### config.mk
export PLATFORM = ihp-sg13g2
export DESIGN_NAME = ttt_board_ctrl
export DESIGN_NICKNAME = d
export VERILOG_FILES = /design/src/rtl/ttt_board_ctrl.sv
export SDC_FILE = /design/constraint.sdc
export NUM_CORES = 1
export LEC_CHECK = 0
export BUFFER_PORTS_ARGS = -buffer_cell sg13g2_buf_2
export CORE_UTILIZATION = 40
export CTS_CLUSTER_SIZE = 6
export DETAILED_ROUTE_END_ITERATION = 16
export PLACE_DENSITY = 0.71
export RECOVER_POWER = 25
export REMOVE_ABC_BUFFERS = 1
export SLEW_MARGIN = 40
export SYNTH_ARGS = -nofsm -noshare
export SYNTH_HDL_FRONTEND = slang
export SYNTH_SLANG_ARGS = --single-unit
### constraint.sdc
create_clock -name clock -period 4.55 [get_ports clock]
set_clock_uncertainty 0.15 [all_clocks]
set_input_delay 0.455 -clock clock [delete_from_list [all_inputs] [get_ports clock]]
set_output_delay 0.455 -clock clock [all_outputs]
set_load 0.01 [all_outputs]
### src/rtl/ttt_board_ctrl.sv
// Tic-tac-toe game-state controller: button edge detection, board, turns, cursor and result.
// Optional per-turn time limit enabled by defining TTT_TURN_TIMEOUT_EN.
module ttt_board_ctrl #(
  parameter int unsigned TIMEOUT_CYCLES = 250000000
) (
  input  logic       clock,
  input  logic       reset,
  input  logic       start_pulse,
  input  logic       move_pulse,
  input  logic       assign_pulse,
  output logic [1:0] cell1,
  output logic [1:0] cell2,
  output logic [1:0] cell3,
  output logic [1:0] cell4,
  output logic [1:0] cell5,
  output logic [1:0] cell6,
  output logic [1:0] cell7,
  output logic [1:0] cell8,
  output logic [1:0] cell9,
  output logic [3:0] cursor_pos,
  output logic       turn_p1,
  output logic       turn_p2,
  output logic [1:0] winner,
  output logic       game_over,
  output logic       invalid_move,
  output logic       timeout
);

  typedef enum logic [2:0] {IDLE, P1_TURN, P2_TURN, CHECK, GAME_OVER} state_t;

  state_t     state_q, state_d;
  logic [1:0] cells_q [9];
  logic [1:0] cells_d [9];
  logic [3:0] cursor_q, cursor_d;
  logic [1:0] winner_q, winner_d;
  logic       over_q, over_d;
  logic       invalid_q, invalid_d;
  logic       mover_p2_q, mover_p2_d;
  logic [2:0] btn_q, btn_prev_q;
  logic       start_ev, move_ev, assign_ev;
  logic [3:0] cur_idx;
  logic [1:0] mark;
  logic [1:0] line_win;
  logic       board_full;

  // Bit order of the button history: {start, move, assign}
  assign start_ev  = btn_q[2] & ~btn_prev_q[2];
  assign move_ev   = btn_q[1] & ~btn_prev_q[1];
  assign assign_ev = btn_q[0] & ~btn_prev_q[0];
  assign cur_idx   = cursor_q - 4'd1;
  assign mark      = (state_q == P2_TURN) ? 2'b10 : 2'b01;

  function automatic logic [1:0] line3(input logic [1:0] a, input logic [1:0] b,
                                       input logic [1:0] c);
    return (a != 2'b00 && a == b && b == c) ? a : 2'b00;
  endfunction

  always_comb begin
    logic [1:0] lw [8];
    lw[0] = line3(cells_q[0], cells_q[1], cells_q[2]);
    lw[1] = line3(cells_q[3], cells_q[4], cells_q[5]);
    lw[2] = line3(cells_q[6], cells_q[7], cells_q[8]);
    lw[3] = line3(cells_q[0], cells_q[3], cells_q[6]);
    lw[4] = line3(cells_q[1], cells_q[4], cells_q[7]);
    lw[5] = line3(cells_q[2], cells_q[5], cells_q[8]);
    lw[6] = line3(cells_q[0], cells_q[4], cells_q[8]);
    lw[7] = line3(cells_q[2], cells_q[4], cells_q[6]);
    line_win   = 2'b00;
    board_full = 1'b1;
    for (int unsigned i = 0; i < 8; i++) begin
      if (line_win == 2'b00) line_win = lw[i];
    end
    for (int unsigned i = 0; i < 9; i++) begin
      if (cells_q[i] == 2'b00) board_full = 1'b0;
    end
  end

`ifdef TTT_TURN_TIMEOUT_EN
  localparam logic [27:0] LAST_CNT = 28'(TIMEOUT_CYCLES - 1);
  logic [27:0] cnt_q, cnt_d;
  logic        timeout_q, timeout_d;
`endif

  always_comb begin
    state_d    = state_q;
    cells_d    = cells_q;
    cursor_d   = cursor_q;
    winner_d   = winner_q;
    over_d     = over_q;
    invalid_d  = 1'b0;
    mover_p2_d = mover_p2_q;
`ifdef TTT_TURN_TIMEOUT_EN
    timeout_d  = 1'b0;
`endif
    case (state_q)
      IDLE, GAME_OVER: begin
        if (start_ev) begin
          cells_d  = '{default: '0};
          cursor_d = 4'd1;
          winner_d = 2'b00;
          over_d   = 1'b0;
          state_d  = P1_TURN;
        end
      end
      P1_TURN, P2_TURN: begin
        if (start_ev) begin
          cells_d  = '{default: '0};
          cursor_d = 4'd1;
          winner_d = 2'b00;
          over_d   = 1'b0;
          state_d  = P1_TURN;
        end else if (assign_ev) begin
          if (cells_q[cur_idx] == 2'b00) begin
            cells_d[cur_idx] = mark;
            mover_p2_d       = (state_q == P2_TURN);
            state_d          = CHECK;
          end else begin
            invalid_d = 1'b1;
          end
        end else if (move_ev) begin
          cursor_d = (cursor_q == 4'd9) ? 4'd1 : cursor_q + 4'd1;
`ifdef TTT_TURN_TIMEOUT_EN
        end else if (cnt_q == LAST_CNT) begin
          state_d   = (state_q == P1_TURN) ? P2_TURN : P1_TURN;
          timeout_d = 1'b1;
`endif
        end
      end
      CHECK: begin
        if (line_win != 2'b00) begin
          winner_d = line_win;
          over_d   = 1'b1;
          state_d  = GAME_OVER;
        end else if (board_full) begin
          winner_d = 2'b11;
          over_d   = 1'b1;
          state_d  = GAME_OVER;
        end else begin
          state_d = mover_p2_q ? P1_TURN : P2_TURN;
        end
      end
      default: state_d = IDLE;
    endcase
`ifdef TTT_TURN_TIMEOUT_EN
    // Any event or state change restarts the turn timer; it only runs while a turn is undisturbed.
    if ((state_q == P1_TURN || state_q == P2_TURN) && state_d == state_q &&
        !(start_ev || move_ev || assign_ev))
      cnt_d = cnt_q + 28'd1;
    else
      cnt_d = '0;
`endif
  end

  always_ff @(posedge clock) begin
    if (reset) begin
      state_q    <= IDLE;
      cells_q    <= '{default: '0};
      cursor_q   <= 4'd1;
      winner_q   <= 2'b00;
      over_q     <= 1'b0;
      invalid_q  <= 1'b0;
      mover_p2_q <= 1'b0;
      btn_q      <= '0;
      btn_prev_q <= '0;
`ifdef TTT_TURN_TIMEOUT_EN
      cnt_q      <= '0;
      timeout_q  <= 1'b0;
`endif
    end else begin
      state_q    <= state_d;
      cells_q    <= cells_d;
      cursor_q   <= cursor_d;
      winner_q   <= winner_d;
      over_q     <= over_d;
      invalid_q  <= invalid_d;
      mover_p2_q <= mover_p2_d;
      btn_q      <= {start_pulse, move_pulse, assign_pulse};
      btn_prev_q <= btn_q;
`ifdef TTT_TURN_TIMEOUT_EN
      cnt_q      <= cnt_d;
      timeout_q  <= timeout_d;
`endif
    end
  end

  assign cell1        = cells_q[0];
  assign cell2        = cells_q[1];
  assign cell3        = cells_q[2];
  assign cell4        = cells_q[3];
  assign cell5        = cells_q[4];
  assign cell6        = cells_q[5];
  assign cell7        = cells_q[6];
  assign cell8        = cells_q[7];
  assign cell9        = cells_q[8];
  assign cursor_pos   = cursor_q;
  assign turn_p1      = (state_q == P1_TURN);
  assign turn_p2      = (state_q == P2_TURN);
  assign winner       = winner_q;
  assign game_over    = over_q;
  assign invalid_move = invalid_q;
`ifdef TTT_TURN_TIMEOUT_EN
  assign timeout      = timeout_q;
`else
  // Time limit not built; the parameter is referenced only to keep it part of the interface.
  assign timeout      = 1'b0 & (TIMEOUT_CYCLES == 0);
`endif

endmodule

Yosys cells after proc, flatten, opt, wreduce, memory -nomap -nowiden
Index checks and enable logic that the tools add are counted.
{ "classes": {"add_sub_neg": 2, "n_mul": 0, "div": 0, "order_cmp": 2, "eq_ne": 28, "shift": 0, "n_mux": 59, "n_bitwise": 10, "n_reduce_logical": 52} }
{ "ops": {"columns": ["op", "count"], "rows": [
  ["2-to-1 mux 18 bit", 4],
  ["2-to-1 mux 2 bit", 23],
  ["case mux 18 bit (2 select lines)", 1],
  ["zero test 2 bit", 17],
  ["equality test 2 bit", 16],
  ["2-to-1 mux 4 bit", 5],
  ["bitwise mux 18 bit", 1],
  ["2-to-1 mux 3 bit", 6],
  ["logical AND 1 bit", 17],
  ["nonzero test 2 bit", 8],
  ["!= test 3 bit (second input constant)", 5],
  ["2-to-1 mux 1 bit", 13],
  ["AND reduction 4 bit", 3],
  ["case mux 3 bit (3 select lines)", 1],
  ["binary-select mux 2 bit (select 4 bit)", 1],
  ["demux 2 bit (select 4 bit)", 1],
  ["case mux 4 bit (2 select lines)", 1],
  ["OR reduction 4 bit", 2],
  ["equality test 3 x 2 -> 1 bit (second input constant)", 2],
  ["inverter 1 bit", 6],
  ["AND reduction 3 bit", 2],
  ["greater-or-equal comparator 5 bit (second input constant)", 1],
  ["less-than comparator 5 x 1 -> 1 bit (second input constant)", 1],
  ["inverter 4 -> 5 bit", 1],
  ["other kinds (12)", 15]
]} }
{ "totals": {"reg_bits": 36, "latchBits": 0, "mem_bits_rw": 0, "mem_bits_ro": 0, "n_memories": 0} }

Depth between registers and ports, before layout
{ "logic_depth": {"depth_word": 21, "mapped_depth": 10, "ltp_nobuf": 8} }

Least setup slack after synthesis
No wires, ideal clock.
{ "synth_path": {"path_type": "register -> register", "from": "register cells_q, in the netlist cell3[0]", "to": "register state_q[1]", "setup_time_ps": 121, "arrival_time_ps": 1322, "required_time_ps": 4279, "setup_slack_ps": 2957, "stages_incl_launch_ff": 10, "synth_period_minus_slack_ps": 1593, "cell_sequence": "dfrbpq_1 buf_8 or3_1 a21o_1 o21ai_1 nor3_1 nor4_2 nand4_1 o21ai_1 nor2b_1"} }
{ "synth_via": {"elab_chain_cells": 20, "elab_cells_between_ends": 44, "cone_classes": "4 x eq/ne; 23 x mux; 17 x reduce/logical"} }
{ "synth_lines": {"columns": ["element", "line_no", "text"], "rows": [
  ["from (decl)", "32", "logic [1:0] cells_q [9];"],
  ["from (signal assigned)", "171", "cells_q <= cells_d;"],
  ["equality test 2 bit", "55", "return (a != 2'b00 && a == b && b == c) ? a : 2'b00;"],
  ["logical AND 1 bit", "55", null],
  ["2-to-1 mux 2 bit", "55", null],
  ["zero test 2 bit", "71", "if (line_win == 2'b00) line_win = lw[i];"],
  ["2-to-1 mux 2 bit", "71", null],
  ["zero test 2 bit", "71", null],
  ["2-to-1 mux 2 bit", "71", null],
  ["zero test 2 bit", "71", null],
  ["[4 not listed]", null, null],
  ["2-to-1 mux 2 bit", "71", null],
  ["zero test 2 bit", "71", null],
  ["2-to-1 mux 2 bit", "71", null],
  ["zero test 2 bit", "71", null],
  ["2-to-1 mux 2 bit", "71", null],
  ["nonzero test 2 bit", "130", "if (line_win != 2'b00) begin"],
  ["2-to-1 mux 3 bit", "130", null],
  ["case mux 3 bit (3 select lines)", "95", "case (state_q)"],
  ["to (signal assigned)", "170", "state_q <= state_d;"],
  ["to (decl)", "31", "state_t state_q, state_d;"]
]} }
Parallel ways exist; a longest one is shown, timed or not. The select of a mux whose other input is x is not followed.
A chain may end at the register's enable or synchronous reset.

Worst setup path after layout
{ "layout_path": {"from": "register cells_q, in the netlist cell3[1]", "to": "register winner_q[0], in the netlist winner[0]"} }
{ "layout_via": {"elab_chain_cells": 20, "elab_cells_between_ends": 39, "cone_classes": "4 x eq/ne; 19 x mux; 16 x reduce/logical"} }
{ "layout_lines": {"columns": ["element", "line_no", "text"], "rows": [
  ["equality test 2 bit", "55", null],
  ["logical AND 1 bit", "55", null],
  ["2-to-1 mux 2 bit", "55", null],
  ["zero test 2 bit", "71", null],
  ["2-to-1 mux 2 bit", "71", null],
  ["zero test 2 bit", "71", null],
  ["2-to-1 mux 2 bit", "71", null],
  ["zero test 2 bit", "71", null],
  ["[4 not listed]", null, null],
  ["2-to-1 mux 2 bit", "71", null],
  ["zero test 2 bit", "71", null],
  ["2-to-1 mux 2 bit", "71", null],
  ["zero test 2 bit", "71", null],
  ["2-to-1 mux 2 bit", "71", null],
  ["nonzero test 2 bit", "130", null],
  ["!= test 3 bit (no line) / 2-to-1 mux 2 bit (equally long branches)", null, null],
  ["AND reduction 3 bit (no line) / case mux 2 bit (2 select lines) (equally long branches)", null, null],
  ["to (signal assigned)", "173", "winner_q <= winner_d;"],
  ["to (decl)", "35", "logic [1:0] winner_q, winner_d;"]
]} }
Parallel ways exist; a longest one is shown, timed or not.

==> impl_metrics.tcl <==
set metrics [dict create \
    status "complete, no violations" \
    crit_path_max_fanout 7 \
    synth_compound_area_frac 0.170 \
    synthSimpleGateAreaFrac 0.333 \
    rr_worst_depth 9 \
    synth_warnings 1 \
    drive_gt1_frac 0.0856 \
    synthFlopType "dfrbpq_1" \
    power_uw 676 \
    ant_nets 0 \
    via_per_inst 5.98 \
    synth_xor_area_frac 0 \
    clkSinkCount 36 \
    synth_cells 291 \
    drv_slew 0 \
    fin_crit_sh 0.426 \
    io_buffers 32 \
    start_util 0.416 \
    avgSynthCellArea_sq_um 14.2 \
    worstMarginPinSlew_ps 338 \
    cp-startpoint "cell3[1]" \
    core_area_sq_mm 0.00995 \
    htreeDepth 3 \
    area_growth_pct 15.9 \
    yosys.cell_types.count 31 \
    worstSkewPairLatency_ps 230 \
    grt_max_degree 9 \
    dr.pass1.iters 4 \
    ys_seq_area_frac 0.426 \
    tritoncts "done" \
    holdCritPathClass "register to register" \
    synth_comb_area_leader "simple AND/OR/NAND/NOR gates" \
    die-width_um 137 \
    layout_common_cells "39 x nand2_1, 36 x dfrbpq_1, 36 x tiehi, 35 x o21ai_1, 28 x buf_1" \
    peakVddDrop_v 0.00194 \
    clk_pin_slew_worst_paths_ps 40 \
    clock.fmax_mhz 516 \
    routed_wl_um 8710 \
    power_density_mw_per_mm2 141 \
    rsz0062_at_grt "false" \
    crit_type "register to register" \
    antenna_found_initial 0 \
    post-cts-setup-buffers 0 \
    period_needed_ps 1940 \
    grt_pass1_vias 2246 \
    post_cts_resized 0 \
    cap_violations 0 \
    fin_tns_setup_ps 0 \
    final_common_cell "nand2_1" \
    worstReg2RegEnd "winner[0]" \
    cts_hold_buf 0 \
    rows 26 \
    setup_viol 0 \
    clock_path_buffers 2 \
    grt_usage 0.0685 \
    nNetsFinal 377 \
    timing.rr.start "cell3[1]" \
    wl_per_cell_um 23.3 \
    numCtsBuffers 9 \
    finalHoldViolCount 0 \
    required_ps 4500 \
    drt-initial-drc-count 201 \
    drc 0 \
    nWellTaps 0 \
    io_pins 34 \
    r2r_setup_slack_ps 2610 \
    fp.dieH_um 137 \
    startpoint_type "register" \
    drv_fanout 0 \
    p_leak_nw 332 \
    syn_area_sq_mm 0.00414 \
    dieArea_sq_mm 0.0187 \
    critical_path_arrival_ps 1890 \
    gp_congestion 0.483 \
    dp.cells 361 \
    endpoint "winner[0]" \
    maxSlewHeadroom 0.865 \
    diodes 0 \
    root_buffer "buf_4" \
    vias 2237 \
    synth_seq_cells 36 \
    overflow 0 \
    cp-end-kind "register" \
    synth.area.mux_share 0.0175 \
    hpwl_um 6740 \
    stdcell_count 374 \
    grt_first_pass_wirelength_um 14100 \
]
## critical path, stage by stage, from the launching register on
cell and delay, ps:
dfrbpq_1 220, buf_1 170, nand3_1 140, a21o_1 140, o21ai_1 120, nor3_1 80
nor4_2 180, nand4_1 330, and2_1 180, o21ai_1 100
## registers in the layout, summed over array words and instances, names as in the netlist
signal / count
state_q: 3
btn_q: 3
cell3: 2
cell9: 2
game_over: 1
cell6: 2
cell5: 2
mover_p2_q: 1
cell1: 2
btn_prev_q: 3
winner: 2
invalid_move: 1
cell2: 2
cell8: 2
cell4: 2
cell7: 2
cursor_pos: 4
## routing by layer
| metal | track usage | routed length, um |
|---|---|---|
| Metal5 | 0 | 0 |
| Metal3 | 0.100 | 3680 |
| Metal2 | 0.184 | 4750 |
| Metal4 | 0 | 275 |
## worst min-delay path by stage
stage	from	end	slack, ps	cells past startpoint
4_1_cts	cell9[1]	cell9[1]	140	2
5_1_grt	cell9[1]	cell9[1]	160	2
2_1_floorplan	btn_q[1]	btn_prev_q[1]	100	1
6_report	btn_q[1]	btn_prev_q[1]	130	1
3_5_place_dp	cell9[1]	cell9[1]	130	2
3_3_place_gp	btn_q[1]	btn_prev_q[1]	120	1
## through the flow
stage | hold slack, ps | utilization | worst slack, ps | cell area [sq um]
floorplan | 104 | - | 2950 | 4250
global placement | 118 | 0.469 | 2680 | 4660
detailed placement | 127 | 0.469 | 2630 | 4660
CTS | 139 | 0.484 | 2620 | 4820
global route | 156 | 0.482 | 2430 | 4800
finish | 135 | 0.482 | 2610 | 4800
## Yosys cell counts (2+ instances only)
cell type | number | area (sq um)
nand4_1 | 3 | 32.7
nor3_1 | 6 | 54.4
nor2_1 | 21 | 152
a221oi_1 | 2 | 29.0
o21ai_1 | 35 | 318
a21oi_1 | 26 | 236
or3_1 | 19 | 241
and2_1 | 8 | 72.6
buf_1 | 10 | 72.6
dfrbpq_1 | 36 | 1760
nand2_1 | 39 | 283
inv_1 | 11 | 59.9
a22oi_1 | 2 | 21.7
nand3b_1 | 3 | 38.1
mux2_1 | 4 | 72.6
a21o_1 | 8 | 102
nand3_1 | 22 | 200
or2_1 | 5 | 45.4
nor2b_1 | 13 | 118
buf_8 | 2 | 47.2
nor4_1 | 3 | 32.7
nand2b_1 | 4 | 36.3
## cells by family (layout without fill, tap and decap cells)
logic type      after synthesis  after routing
simple gates                151            151
mux                           4              4
flops                        36             36
compound gates               73             73
buf+inv                      25             73
other cells                   2             37
## power by group
| part | total, mW | internal [mW] | switching, mW |
|---|---|---|---|
| logic | 0.0791 | 0.0283 | 0.0508 |
| clock network | 0.149 | 0.0750 | 0.0736 |
| registers | 0.448 | 0.440 | 0.00778 |
| total | 0.676 | 0.543 | 0.132 |
## area by class of cell
class,count,area (sq um)
fillers,639,5160
multi-input cells,228,2160
flip-flops and latches,36,1760
repair buffers,49,394
tie cells,37,269
clock buffers,9,131
inverters,11,59.9
clock inverters,4,21.8
Power figures use the tool's default switching activity.
